--- src/rtl/nonce_result_queue_if.sv ---
// rtl/nonce_result_queue_if.sv - nonce ingress and transmitter handshake bundle for nonce_result_queue.
// master: the queue itself; slave: hashing cores, transmitter and status observers.
interface nonce_result_queue_if #(
  parameter int DEPTH_LOG2 = 3
);
  logic                  nonce_valid;
  logic [31:0]           nonce;
  logic                  tx_busy;
  logic                  tx_send;
  logic [31:0]           tx_word;
  logic [DEPTH_LOG2:0]   count;
  logic                  overflow;

  modport master (
    input  nonce_valid, nonce, tx_busy,
    output tx_send, tx_word, count, overflow
  );

  modport slave (
    output nonce_valid, nonce, tx_busy,
    input  tx_send, tx_word, count, overflow
  );
endinterface

--- src/rtl/nonce_result_queue.sv ---
// rtl/nonce_result_queue.sv - golden-nonce FIFO drained to a serial transmitter by a send/ack FSM.
// Optional CONFIG_NONCE_DEDUP_EN drops a nonce equal to the most recently accepted one.
module nonce_result_queue #(
  parameter int DEPTH_LOG2 = 3,
  parameter int WAIT_LIMIT = 16
) (
  input  logic                  clk,
  input  logic                  reset,
  nonce_result_queue_if.master  bus
);
  localparam int DEPTH = 1 << DEPTH_LOG2;
  localparam int WCW   = $clog2(WAIT_LIMIT + 1);

  typedef enum logic [1:0] {IDLE, SEND, WAIT_BUSY, WAIT_DONE} state_e;

  state_e              state_q;
  logic [31:0]         mem_q [DEPTH];
  logic [DEPTH_LOG2:0] wr_ptr_q, wr_ptr_d;
  logic [DEPTH_LOG2:0] rd_ptr_q, rd_ptr_d;
  logic                overflow_q, overflow_d;
  logic                tx_send_q;
  logic [31:0]         tx_word_q;
  logic [WCW-1:0]      wait_cnt_q;
  logic                empty, full, pop, push, dup;

  assign empty = (wr_ptr_q == rd_ptr_q);
  assign full  = (wr_ptr_q[DEPTH_LOG2] != rd_ptr_q[DEPTH_LOG2]) &&
                 (wr_ptr_q[DEPTH_LOG2-1:0] == rd_ptr_q[DEPTH_LOG2-1:0]);
  // A pop on the same edge frees the slot, so a push at full still lands.
  assign pop   = (state_q == WAIT_BUSY) && bus.tx_busy;
  assign push  = bus.nonce_valid && !dup && (!full || pop);

`ifdef CONFIG_NONCE_DEDUP_EN
  logic [31:0] last_q;
  logic        last_vld_q;

  assign dup = last_vld_q && (bus.nonce == last_q);

  always_ff @(posedge clk) begin
    if (reset) begin
      last_q     <= '0;
      last_vld_q <= 1'b0;
    end else if (push) begin
      last_q     <= bus.nonce;
      last_vld_q <= 1'b1;
    end
  end
`else
  assign dup = 1'b0;
`endif

  always_comb begin
    wr_ptr_d   = wr_ptr_q;
    rd_ptr_d   = rd_ptr_q;
    overflow_d = overflow_q | (bus.nonce_valid && !dup && full && !pop);
    if (push) wr_ptr_d = wr_ptr_q + 1'b1;
    if (pop)  rd_ptr_d = rd_ptr_q + 1'b1;
  end

  always_ff @(posedge clk) begin
    if (push) mem_q[wr_ptr_q[DEPTH_LOG2-1:0]] <= bus.nonce;
  end

  always_ff @(posedge clk) begin
    if (reset) begin
      wr_ptr_q   <= '0;
      rd_ptr_q   <= '0;
      overflow_q <= 1'b0;
    end else begin
      wr_ptr_q   <= wr_ptr_d;
      rd_ptr_q   <= rd_ptr_d;
      overflow_q <= overflow_d;
    end
  end

  // The head entry stays queued until the transmitter acknowledges with busy,
  // so an ignored request simply times out and the same word is offered again.
  always_ff @(posedge clk) begin
    if (reset) begin
      state_q    <= IDLE;
      tx_send_q  <= 1'b0;
      tx_word_q  <= '0;
      wait_cnt_q <= '0;
    end else begin
      tx_send_q <= 1'b0;
      case (state_q)
        IDLE: begin
          if (!empty && !bus.tx_busy) begin
            state_q   <= SEND;
            tx_send_q <= 1'b1;
            tx_word_q <= mem_q[rd_ptr_q[DEPTH_LOG2-1:0]];
          end
        end
        SEND: begin
          state_q    <= WAIT_BUSY;
          wait_cnt_q <= '0;
        end
        WAIT_BUSY: begin
          if (bus.tx_busy) begin
            state_q <= WAIT_DONE;
          end else if (wait_cnt_q == WCW'(WAIT_LIMIT - 1)) begin
            state_q <= IDLE;
          end else begin
            wait_cnt_q <= wait_cnt_q + 1'b1;
          end
        end
        WAIT_DONE: begin
          if (!bus.tx_busy) state_q <= IDLE;
        end
        default: state_q <= IDLE;
      endcase
    end
  end

  assign bus.tx_send  = tx_send_q;
  assign bus.tx_word  = tx_word_q;
  assign bus.count    = wr_ptr_q - rd_ptr_q;
  assign bus.overflow = overflow_q;
endmodule

--- src/flat_wrapper.sv ---
// flat-port wrapper written by rule: the top's interface ports become plain ports
module nonce_result_queue_flat 
#(
  parameter int DEPTH_LOG2 = 3,
  parameter int WAIT_LIMIT = 16
)
  (clk, reset, bus_nonce_valid, bus_nonce, bus_tx_busy, bus_tx_send, bus_tx_word, bus_count, bus_overflow);
  nonce_result_queue_if #(.DEPTH_LOG2(DEPTH_LOG2)) bus_i ();
  input  logic clk;
  input  logic reset;
  input wire logic [$bits(bus_i.nonce_valid)-1:0] bus_nonce_valid;
  input wire logic [$bits(bus_i.nonce)-1:0] bus_nonce;
  input wire logic [$bits(bus_i.tx_busy)-1:0] bus_tx_busy;
  output wire logic [$bits(bus_i.tx_send)-1:0] bus_tx_send;
  output wire logic [$bits(bus_i.tx_word)-1:0] bus_tx_word;
  output wire logic [$bits(bus_i.count)-1:0] bus_count;
  output wire logic [$bits(bus_i.overflow)-1:0] bus_overflow;
  assign bus_i.nonce_valid = bus_nonce_valid;
  assign bus_i.nonce = bus_nonce;
  assign bus_i.tx_busy = bus_tx_busy;
  assign bus_tx_send = bus_i.tx_send;
  assign bus_tx_word = bus_i.tx_word;
  assign bus_count = bus_i.count;
  assign bus_overflow = bus_i.overflow;
  nonce_result_queue #(.DEPTH_LOG2(DEPTH_LOG2), .WAIT_LIMIT(WAIT_LIMIT)) u_core (.clk(clk), .reset(reset), .bus(bus_i));
endmodule
--- config.mk ---
export PLATFORM = asap7
export DESIGN_NAME = nonce_result_queue_flat
export DESIGN_NICKNAME = d
export VERILOG_FILES = /design/src/rtl/nonce_result_queue_if.sv /design/src/rtl/nonce_result_queue.sv /design/src/flat_wrapper.sv
export SDC_FILE = /design/constraint.sdc
export NUM_CORES = 1
export LEC_CHECK = 0
export ABC_AREA = 1
export BUFFER_PORTS_ARGS = -buffer_cell BUFx2_ASAP7_75t_R
export CORE_MARGIN = 0.75
export CORE_UTILIZATION = 31
export CORNER = WC
export CTS_CLUSTER_DIAMETER = 5
export DETAILED_ROUTE_END_ITERATION = 10
export GPL_ROUTABILITY_DRIVEN = 0
export HOLD_SLACK_MARGIN = 6.0
export PLACE_DENSITY_LB_ADDON = 0.05
export SLEW_MARGIN = 40
export SYNTH_ARGS = -nofsm -noshare
export SYNTH_HDL_FRONTEND = slang
export SYNTH_SLANG_ARGS = --single-unit
--- constraint.sdc ---
# times in ps, capacitances in fF
create_clock -name clk -period 450 [get_ports clk]
set_input_delay 22.5 -clock clk [delete_from_list [all_inputs] [get_ports clk]]
set_output_delay 22.5 -clock clk [all_outputs]
set_load 5 [all_outputs]
Word-level counts from Yosys, hierarchy flattened

Memories as Yosys holds them, arrays and structs flattened. A register that Yosys moved wholly into a read port is not among the register bits.
Index checks and enable logic that the tools add are counted.

Register bits after elaboration: 17
Word-level logic and storage cells: 53
Output and inout port bits: 38
Input port bits: 36
RAM bits: 256
Memories: 1

Memory list:

| name         | depth | bits a word | read ports | clocked after memory_dff | write ports | RTL line                 | text |
|---|---|---|---|---|---|---|---|
| u_core.mem_q | 8     | 32          | 1          | 1                        | 1           | nonce_result_queue.sv:17 | `logic [31:0] mem_q [DEPTH];` |

$add $sub $neg: 4
Reductions and logical operators: 17
Equality and inequality tests: 12
Bitwise gates (word level): 2
Mux-type cells: 11

Operator list:

| cell                | count |
|---|---|
| $mux 5              | 2 |
| $pmux 5 s2          | 1 |
| $add 4x1->4 const B | 2 |
| $mux 2              | 4 |
| $pmux 2 s4          | 1 |
| $logic_and 1x1->1   | 6 |
| $ne 2x2->1 const B  | 3 |
| $reduce_and 3->1    | 2 |
| $add 5x1->5 const B | 1 |
| $eq 5x4->1 const B  | 1 |
| $eq 2x2->1 const B  | 2 |
| $eq 4x4->1          | 1 |
| $logic_not 1->1     | 4 |
| $sub 4x4->4         | 1 |
| $eq 3x3->1          | 1 |
| $mux 1              | 3 |
| $ne 3x3->1 const B  | 1 |
| $eq 2x1->1 const B  | 1 |
| $logic_not 2->1     | 1 |
| $ne 2x1->1 const B  | 1 |
| $reduce_and 2->1    | 1 |
| $reduce_bool 2->1   | 1 |
| $reduce_or 2->1     | 1 |
| $logic_or 1x1->1    | 1 |
| other kinds (3)     | 3 |

Longest topological paths before layout

Gate-level depths: netlist (run 1).

Depth after elaboration: 7
Depth in mapped cells: 11
Gate-level depth less buffers: 8

Least setup slack after synthesis (run 1)

Ideal clock, no wire load.

Path type: register to output
Start: register u_core.rd_ptr_q[0]
End: output port bus_count[1]
Buffers on the path: 3
Cell stages (with the launch flop): 6
Data arrival time: 448.3 ps
Slack: -20.8 ps
Cells stage by stage: DFFHQNx1 > BUFx3 > BUFx2 > BUFx2 > NOR2x1 > FAx1

Cells in the longest elaborated chain, start to end: 1

Ends and longest elaborated chain:

| what                   | RTL line                  | text |
|---|---|---|
| from (decl)            | nonce_result_queue.sv:19  | `logic [DEPTH_LOG2:0] rd_ptr_q, rd_ptr_d;` |
| from (signal assigned) | nonce_result_queue.sv:71  | `rd_ptr_q <= rd_ptr_d;` |
| $sub 4x4->4            | nonce_result_queue.sv:117 | `assign bus.count = wr_ptr_q - rd_ptr_q;` |
| to (decl)              | flat_wrapper.sv:16        | `output wire logic [$bits(bus_i.count)-1:0] bus_count;` |

Every way passes these cells.

Worst setup path after layout (run 1)

Start: register u_core.rd_ptr_q[0]
End: output port bus_count[2]

Same word-level chain as after synthesis.

==> run metrics, run 1 <==
Post-Syn Instances=approximately 2.2k; status=complete, but fails checks; share of cells above drive strength 1=between 20 and 25%; VDD IR max=~3.6 mV; io pins=between 70 and 80; first-pass GRT wire length=roughly 11000 µm; period utilization=115%; ANT nets after route=0; P&R area growth vs syn=25.6%; clk slew on worst S/H paths=approximately 15 ps; CTS tree=done; GRT overflow=0; core area=about 900 µm²; Synth Flop Type=DFFHQNx1; critical path peak fanout=2; Synth Register Bits=305; row count=between 100 and 150; total power=3.16 mW; Post-Syn Nets=about 2.3k; Leak Pwr=4430 nW; later-pin clock latency in the skew report=approximately 140 ps; die area=approximately 1000 µm²; relative slew slack=around 29%; register area share after synthesis=a little under a third; crit start category=flip-flop; Max Root-Sink Buffers=3; final core utilization=between 30% and 40%; unrepaired setup endpoints after global routing=true; Tmin final=between 500 and 600 ps; Max Clk Rate=1920 MHz; CTS root buffer=BUFx8; total vias in the final route=slightly below 20k; Post-Place Worst Slack=-22.9 ps; die extent in x=31.7 µm; CP arrival=roughly 500 ps; pwr dens=8920 nW/µm²; syn_area_per_cell=around 0.13 µm²; Slew @ Worst Pin=around 230 ps; top post-synthesis cells by area=DFFHQNx1 31%, NAND2x1 18%, OAI21x1 15%; Hold Path Class=input port to flip-flop; Post-DP HPWL=approximately 5000 µm; Post-Syn Area=around 280 µm²; max_cap viols=0; H-tree lvl count=3; Antenna diodes=0; M3 Usage GRT=between 10% and 20%; DR WL/cell=~2.8 µm; most used routing layer=M2; Nets=roughly 2.5k; total CTS buffers=slightly above 80; most common cell in the netlist=NAND2x1; area share of fa/ha/maj cells after synthesis=0.144%; DRC Markers=0; Final setup viols=286; internal power=around 2.3 mW; wirelength, routed=around 8000 µm; most frequent cells after synthesis=577 x NAND2x1, 359 x OAI21x1, 315 x INVx1, 305 x DFFHQNx1, 256 x NAND3x1; DR pass1 iterations=3; Async SR Flop Fraction=0%; largest family of logic cells by synthesized area=simple AND/OR/NAND/NOR gates; M4 usage=under 10%; clock share of power=a little over half; clk sinks=a little over 300; Final Skew=15.6 ps; library cells used by synthesis=29; die height=~32 µm; DRC marker count from the first detailed-route iteration=between 200 and 250; GRT Total Usage=about a tenth; Hold Vio Cnt, Final=0; Yosys top cell area share=31.5%; XOR/XNOR share of the synthesized area=less than 1%; largest net degree at the start of global routing=42; failing checks=negative setup slack; combinational share of power=a little over a fifth; Port Buffer Count=73; final worst slack=-69.5 ps; grt M2 use=between 20% and 30%; Vias/cell=between 6 and 7; Final Slew Violations=0; Worst EP required=around 430 ps; yosys warns=1; Compound-Gate Fraction of Synth Area=a little over a fifth; WS Path Type=flip-flop to output pin; type of destination of the critical path=output pin; starting density of the core=31.3%; post-synthesis simple-gate area fraction=34.2%; Seq pwr share=a little over a quarter; vias in the first global route=roughly 18k; post-synth top area cell=DFFHQNx1; net switching power=0.868 mW; switching share of power=roughly 27%
[area by class of cell]
cell class,count,area [µm²]
Clock buffer,136,34.3
Timing Repair inverter,1,0.117
Sequential cell,305,89.0
Multi-Input combinational cell,1411,161
Inverter,319,14.4
Tap cell,278,8.11
Timing Repair Buffer,387,46.9
Fill cell,4474,550
Clock inverter,13,1.09
[per-layer routing]
metal  share of wire (%)  vias to the layer above  routed length (µm)
M1                     -                     7576                   -
M6                     0                        0                   0
M5                   1.8                        0                 144
M2                    46                    11300                3680
M7                     0                        -                   0
M4                   5.0                      146                 397
M3                    47                      661                3780
[what timing repair did]
item                       in CTS  in global routing
setup endpoints to repair     263                294
gates resized for setup       156                135
setup buffers                  13                 11
hold endpoints to repair      276                  0
pin swaps                       7                 55
hold buffers                  108                  0
cloned                         11                 26
[through the flow]
stage | setup TNS (ps) | cells | hold slack, ps | cell area (µm²)
after detailed placement | -2819 | 2531 | 77.1 | 291
final | -6592 | 2850 | 28.1 | 355
after global placement | -3765 | 2531 | 76.2 | 291
after CTS | -696 | 2812 | 10.3 | 344
after global routing | -10375 | 2850 | 18.5 | 355
after floorplan | 0 | 2242 | 56.4 | 283
[kinds of logic after synthesis]
family                   after synthesis
buffers and inverters                526
AO/OA/AOI/OAI                        517
XOR/XNOR                               9
flip-flops                           305
AND/OR/NAND/NOR                      883
adder cells (fa/ha/maj)                2
[power by group through the flow]
stage	clock network [mW]	registers [mW]	logic, mW
finish	1.67	0.828	0.671
global route	1.73	0.832	0.709
CTS	1.68	0.829	0.629
detailed placement	0	0.844	0.583
global placement	0	0.844	0.581
floorplan	0	0.840	0.505
[flip-flops by register name, summed over array words and instances (netlist names)]
name                 count
u_core.bus.tx_word      32
u_core.bus.overflow      1
u_core.state_q           2
u_core.wr_ptr_q          4
u_core.wait_cnt_q        5
u_core.mem_q           256
u_core.rd_ptr_q          4
u_core.bus.tx_send       1
[worst paths after layout]
kind | cells after the start | end | slack, ps | from
setup / recovery | 6 | bus_count[2] | -69 | u_core.rd_ptr_q[0]$_SDFFE_PP0P_
setup reg to reg | 10 | u_core.bus.tx_word[11]$_SDFFE_PP0P_ | -66 | u_core.rd_ptr_q[0]$_SDFFE_PP0P_
hold / removal | 6 | u_core.mem_q[7][24]$_DFFE_PP_ | 28 | bus_nonce[24]
hold reg to reg | 1 | u_core.bus.tx_word[24]$_SDFFE_PP0P_ | 76 | u_core.bus.tx_word[24]$_SDFFE_PP0P_
[layout by cell type (no fill, tap or decap), types with 5 or more instances in the layout]
| master | Yosys | routed |
|---|---|---|
| BUFx5 | 0 | 13 |
| BUFx2 | 121 | 230 |
| AND3x1 | 8 | 8 |
| NAND2x2 | 12 | 52 |
| NAND3x1 | 256 | 256 |
| BUFx24 | 0 | 5 |
| INVx1 | 315 | 305 |
| BUFx6f | 10 | 54 |
| INVx3 | 0 | 20 |
| NOR2x1 | 17 | 16 |
| BUFx4f | 12 | 21 |
| OAI21x1 | 359 | 359 |
| BUFx12f | 21 | 64 |
| NAND2x1 | 577 | 537 |
| BUFx16f | 0 | 80 |
| OA21x2 | 5 | 5 |
| DFFHQNx1 | 305 | 302 |
| BUFx10 | 1 | 19 |
| AOI21x1 | 142 | 142 |
| XNOR2x2 | 5 | 5 |
| BUFx3 | 35 | 25 |
| AO21x1 | 9 | 9 |
| AND2x2 | 5 | 5 |
| BUFx8 | 0 | 9 |
[critical path: stages, from the launching register on]
cell	delay (ps)
DFFHQNx3	106
BUFx6f	37
NOR2x2	18
FAx1	37
FAx1	91
INVx1	26
BUFx3	40
No activity file was read; power rests on OpenSTA's default activity.
==> run 2, diff against run 1 <==
Settings changed: CORE_ASPECT_RATIO set to 0.8.
==> run metrics, run 2 (synthesized netlist as in run 1, its figures left out) <==
starting density of the core=31.3% (about the same); Port Buffer Count=73 (unchanged); Antenna diodes=0 (unchanged); share of cells above drive strength 1=25.0% (was 24.5%); largest net degree at the start of global routing=53 (was 42); DR WL/cell=2.91 µm (was 2.81 µm); Tmin final=507 ps (was 519 ps); ANT nets after route=0 (unchanged); H-tree lvl count=3 (unchanged); P&R area growth vs syn=25.0% (was 25.6%); type of destination of the critical path=output pin (unchanged); row count=99 (was 111); DRC Markers=0 (unchanged); commonest non-fill, non-tap cell in the layout=NAND2x1 (unchanged); Worst Hold Path Cells=5 (was 6); first-pass GRT wire length=11100 µm (was 11300 µm); CP arrival=485 ps (was 497 ps); commonest cells after routing, fill and taps aside=538 x NAND2x1, 359 x OAI21x1, 305 x INVx1, 302 x DFFHQNx1, 255 x NAND3x1 (was 537 x NAND2x1, 359 x OAI21x1, 305 x INVx1, 302 x DFFHQNx1, 256 x NAND3x1); failing checks=negative setup slack (unchanged); Worst EP required=428 ps (about the same); die extent in x=35.3 µm (was 31.7 µm); Max Root-Sink Buffers=3 (unchanged); GRT Total Usage=9.21% (was 9.39%); Fillers=4396 (was 4474); Max Clk Rate=1970 MHz (was 1920 MHz); max_cap viols=0 (unchanged); final core utilization=39.2% (about the same); Leak Pwr=4500 nW (was 4430 nW); DRC marker count from the first detailed-route iteration=222 (was 208); final worst slack=-57.4 ps (was -69.5 ps); max reg flops=256 (unchanged); VDD IR max=2.28 mV (was 3.56 mV); routed wl M4=409 µm (was 397 µm); Setup crit end=bus_count[3] (was bus_count[2]); pwr dens=8230 nW/µm² (was 8920 nW/µm²); Nets=2577 (was 2544); die height=28.5 µm (was 31.7 µm); final hold slack=13.4 ps (was 28.1 ps); Final Slew Violations=0 (unchanged); RR Startpoint=u_core.rd_ptr_q[0]$_SDFFE_PP0P_ (unchanged); GRT overflow=0 (unchanged); io pins=74 (unchanged); cell depth of the worst flop-to-flop path=13 (was 10); clk slew on worst S/H paths=14 ps (was 15 ps); status=complete, but fails checks (unchanged); wirelength, routed=8260 µm (was 8000 µm); core area=902 µm² (was 905 µm²); Slew @ Worst Pin=167 ps (was 229 ps); period utilization=113% (was 115%); M3 WL=3790 µm (was 3780 µm); total vias in the final route=20.0k (was 19.6k); Hold Path Class=input port to flip-flop (unchanged); WL M2=3900 µm (was 3680 µm); DR pass1 iterations=3 (unchanged); Final Skew=13.9 ps (was 15.6 ps); first element of the critical path=u_core.rd_ptr_q[0]$_SDFFE_PP0P_ (unchanged); Worst R2R End=u_core.bus.tx_word[12]$_SDFFE_PP0P_ (was u_core.bus.tx_word[11]$_SDFFE_PP0P_); crit start category=flip-flop (unchanged); CTS tree=done (unchanged); die area=1010 µm² (was 1000 µm²); clk sinks=305 (unchanged); Hold Vio Cnt, Final=0 (unchanged); later-pin clock latency in the skew report=139 ps (was 144 ps); unrepaired setup endpoints after global routing=true (unchanged); relative slew slack=47.9% (was 28.5%); critical path peak fanout=2 (unchanged); r2r setup slk=-50 ps (was -66 ps); Post-DP HPWL=4730 µm (was 4880 µm); Final setup viols=296 (was 286); total CTS buffers=67 (was 81); WS Path Type=flip-flop to output pin (unchanged); CTS root buffer=BUFx8 (unchanged); vias in the first global route=17.5k (was 18.2k); Vias/cell=7.06 (was 6.89)
[run 2: how the worst min path moves through the flow]
| stage | start | end |
|---|---|---|
| after global routing | bus_nonce[30] | u_core.mem_q[7][30]$_DFFE_PP_ |
| after global placement | u_core.bus.tx_word[20]$_SDFFE_PP0P_ | u_core.bus.tx_word[20]$_SDFFE_PP0P_ |
| after detailed placement | u_core.bus.tx_word[10]$_SDFFE_PP0P_ | u_core.bus.tx_word[10]$_SDFFE_PP0P_ |
| after CTS | bus_nonce[13] | u_core.mem_q[3][13]$_DFFE_PP_ |
| after floorplan | bus_nonce_valid | u_core.bus.overflow$_SDFF_PP0_ |
| final | bus_nonce[14] | u_core.mem_q[1][14]$_DFFE_PP_ |
[run 2: timing repair]
item                                    in CTS  in global routing
endpoints found under the hold margin      277                  0
endpoints found under the setup margin      41                295
gates cloned                                 6                 39
pin swaps                                    6                 94
hold buffers                                99                  0
resized for setup                          119                205
setup buffers                                9                 69
[run 2: metal layers]
layer  vias to the layer above  GRT usage [%]  share of wire [%]
M6                           0              0                  0
M2                       11500           24.4                 47
M1                        7624              -                  -
M4                         131           1.77                5.0
M5                           0           1.65                1.9
M3                         726           17.2                 46
M7                           -              0                  0
[run 2: power by group]
part | switching (mW) | internal, mW
Sequential | 0.0281 | 0.799
Clock | 0.394 | 0.963
Combinational | 0.431 | 0.291
[run 2: through the flow]
stage	area [µm²]	setup TNS (ps)	power [mW]	cells	setup slack (ps)
after floorplan	283	0	1.34	2242	0.212
final	353	-10506	2.91	2836	-57.4
after CTS	332	-1832	2.82	2730	-72.3
after global placement	290	0	1.42	2496	2.19
after global routing	353	-14088	3.00	2836	-84.5
after detailed placement	290	-15.7	1.43	2498	-7.18
[run 2: worst max-delay path: stages (launching register included)]
cell and delay, ps:
DFFHQNx3 107, BUFx6f 38, NOR2x2 18, FAx1 41, FAx1 46, XNOR2x2 66, BUFx6f 31
[run 2: layout make-up]
type	instances	area, µm²	area share, %
sequential	305	89.0	25.2
multi-input combinational	1411	161	45.6
clock inverter	16	1.84	0.520
inverter	319	14.5	4.10
timing repair buffer	434	53.2	15.1
tap	248	7.23	2.05
timing repair inverter	1	0.190	0.0536
clock buffer	102	26.3	7.45
==> run 3, diff against run 2 <==
Settings changed: CELL_PAD_IN_SITES_DETAIL_PLACEMENT set to 0, CELL_PAD_IN_SITES_GLOBAL_PLACEMENT set to 1, CORE_ASPECT_RATIO 0.8 to 0.6.
Clock period 450 ps to 580 ps, I/O delays scaled along.
==> run metrics, run 3 (synthesized netlist as in run 1, its figures left out) <==
status=complete, no violations (was complete, but fails checks); later-pin clock latency in the skew report=144 ps (was 139 ps); Post-Layout Cell Count=2639 (was 2836); Hold Vio Cnt, Final=0 (unchanged); placed cell count=2438 (was 2498); Leak Pwr=3780 nW (was 4500 nW); pwr dens=6210 nW/µm² (was 8230 nW/µm²); die extent in x=40.5 µm (was 35.3 µm); die area=1010 µm² (about the same); area of the multi-input gates=159 µm² (was 161 µm²); core area=904 µm² (was 902 µm²); final core utilization=35.5% (was 39.2%); P&R area growth vs syn=13.5% (was 25.0%); Nets=2421 (was 2577); unrepaired setup endpoints after global routing=true (unchanged); starting density of the core=31.3% (about the same); clk slew on worst S/H paths=17 ps (was 14 ps); Port Buffer Count=73 (unchanged); share of cells above drive strength 1=18.2% (was 25.0%); die height=24.9 µm (was 28.5 µm); Tmin final=~560 ps; DRC marker count from the first detailed-route iteration=185 (was 222); Final Skew=15.9 ps (was 13.9 ps); FF+latch area=89.0 µm² (unchanged); Slew @ Worst Pin=183 ps (was 167 ps); H-tree lvl count=2 (was 3); Final Slew Violations=0 (unchanged); io pins=74 (unchanged); type of destination of the critical path=flip-flop (was output pin); first-pass GRT wire length=11200 µm (was 11100 µm); GRT Total Usage=9.22% (was 9.21%); WS Path Type=flip-flop to flip-flop (was flip-flop to output pin); CTS root buffer=BUFx8 (unchanged); commonest cells after routing, fill and taps aside=577 x NAND2x1, 359 x OAI21x1, 304 x INVx1, 302 x DFFHQNx1, 256 x NAND3x1 (was 538 x NAND2x1, 359 x OAI21x1, 305 x INVx1, 302 x DFFHQNx1, 255 x NAND3x1); Final setup viols=0 (was 296); relative slew slack=42.9% (was 47.9%); DR WL/cell=2.91 µm (about the same); final worst slack=16.7 ps (was -57.4 ps); VDD IR max=2.07 mV (was 2.28 mV); Post-DP HPWL=4990 µm (was 4730 µm); CTS tree=done (unchanged); clk sinks=305 (unchanged); crit start category=flip-flop (unchanged); Max Root-Sink Buffers=3 (unchanged); Worst EP required=691 ps (was 428 ps); max_cap viols=0 (unchanged); period utilization=97.1%; first element of the critical path=u_core.rd_ptr_q[0]$_SDFFE_PP0P_ (unchanged); critical path peak fanout=26 (was 2); r2r setup slk=17 ps (was -50 ps); Max Clk Rate=around 1800 MHz; commonest non-fill, non-tap cell in the layout=NAND2x1 (unchanged); DR pass1 iterations=4 (was 3); max reg flops=256 (unchanged); Antenna diodes=0 (unchanged); largest net degree at the start of global routing=36 (was 53); Hold Startpoint=bus_nonce_valid (was bus_nonce[14]); wirelength, routed=7680 µm (was 8260 µm); GRT overflow=0 (unchanged); DRC Markers=0 (unchanged); total CTS buffers=50 (was 67); Vias/cell=7.16 (was 7.06); CP arrival=675 ps (was 485 ps); ANT nets after route=0 (unchanged); Hold Path Class=input port to flip-flop (unchanged); total vias in the final route=18.9k (was 20.0k); RR Startpoint=u_core.rd_ptr_q[0]$_SDFFE_PP0P_ (unchanged); vias in the first global route=17.4k (was 17.5k); Fillers=4396 (unchanged); row count=86 (was 99); Post-Place Worst Slack=43.0 ps (was -7.18 ps)
-- run 3: cell count changes in the layout (fill, tap and decap cells not counted), moves of 17 or more --
cell     previous run  this run
BUFx3              37        20
NAND2x1           538       577
BUFx6f             58        21
BUFx4f             26         6
BUFx2             237       208
NAND2x2            51        12
BUFx12f            73         7
-- run 3: repair_timing --
item	4_1_cts	5_1_grt
endpoints found under the setup margin	3	3
gates resized for setup	6	9
endpoints found under the hold margin	272	0
setup buffers	2	0
pin swaps	1	2
hold buffers	103	0
-- run 3: area by class of cell --
type                    instances  share of cell area, %
clock inverters                15                  0.409
multi-input cells            1411                   49.4
well taps                     216                   1.96
inverters                     319                   4.48
repair buffers                296                   9.31
clock buffers                  77                   6.66
flip-flops and latches        305                   27.7
-- run 3: worst paths after layout --
kind	end	cells past startpoint
setup / recovery	u_core.mem_q[3][18]$_DFFE_PP_	9
hold / removal	u_core.mem_q[7][27]$_DFFE_PP_	6
setup reg to reg	u_core.mem_q[3][18]$_DFFE_PP_	9
hold reg to reg	u_core.bus.tx_word[13]$_SDFFE_PP0P_	1
-- run 3: report_power, final --
| part | total, mW | internal, mW | switching (mW) |
|---|---|---|---|
| Sequential | 0.642 | 0.618 | 0.0233 |
| Clock | 0.891 | 0.618 | 0.272 |
| Combinational | 0.460 | 0.156 | 0.301 |
| Total | 1.99 | 1.39 | 0.596 |
-- run 3: per-layer routing --
metal | up-vias | global-route usage, % | wire length [µm]
M1 | 7304 | - | -
M2 | 10900 | 24.8 | 3840
M3 | 614 | 17.1 | 3360
M4 | 123 | 1.65 | 352
M5 | 0 | 1.27 | 127
M6 | 0 | 0 | 0
M7 | - | 0 | 0
-- run 3: through the flow --
step | power [mW] | hold slack [ps] | area [µm²] | setup TNS, ps
2_1_floorplan | 1.04 | 62.9 | 283 | 0
3_3_place_gp | 1.09 | 76.5 | 283 | 0
3_5_place_dp | 1.11 | 76.7 | 289 | 0
4_1_cts | 2.01 | 6.04 | 319 | 0
5_1_grt | 2.06 | 6.24 | 321 | -0.745
6_report | 1.99 | 12.3 | 321 | 0
-- run 3: critical path: stages, from the launching register on --
cell and delay [ps]:
DFFHQNx3 117, BUFx2 67, XOR2x2 67, NOR3x1 20, AOI21x1 37, BUFx6f 46
BUFx5 87, NAND3x1 23, BUFx2 35, NAND2x1 14
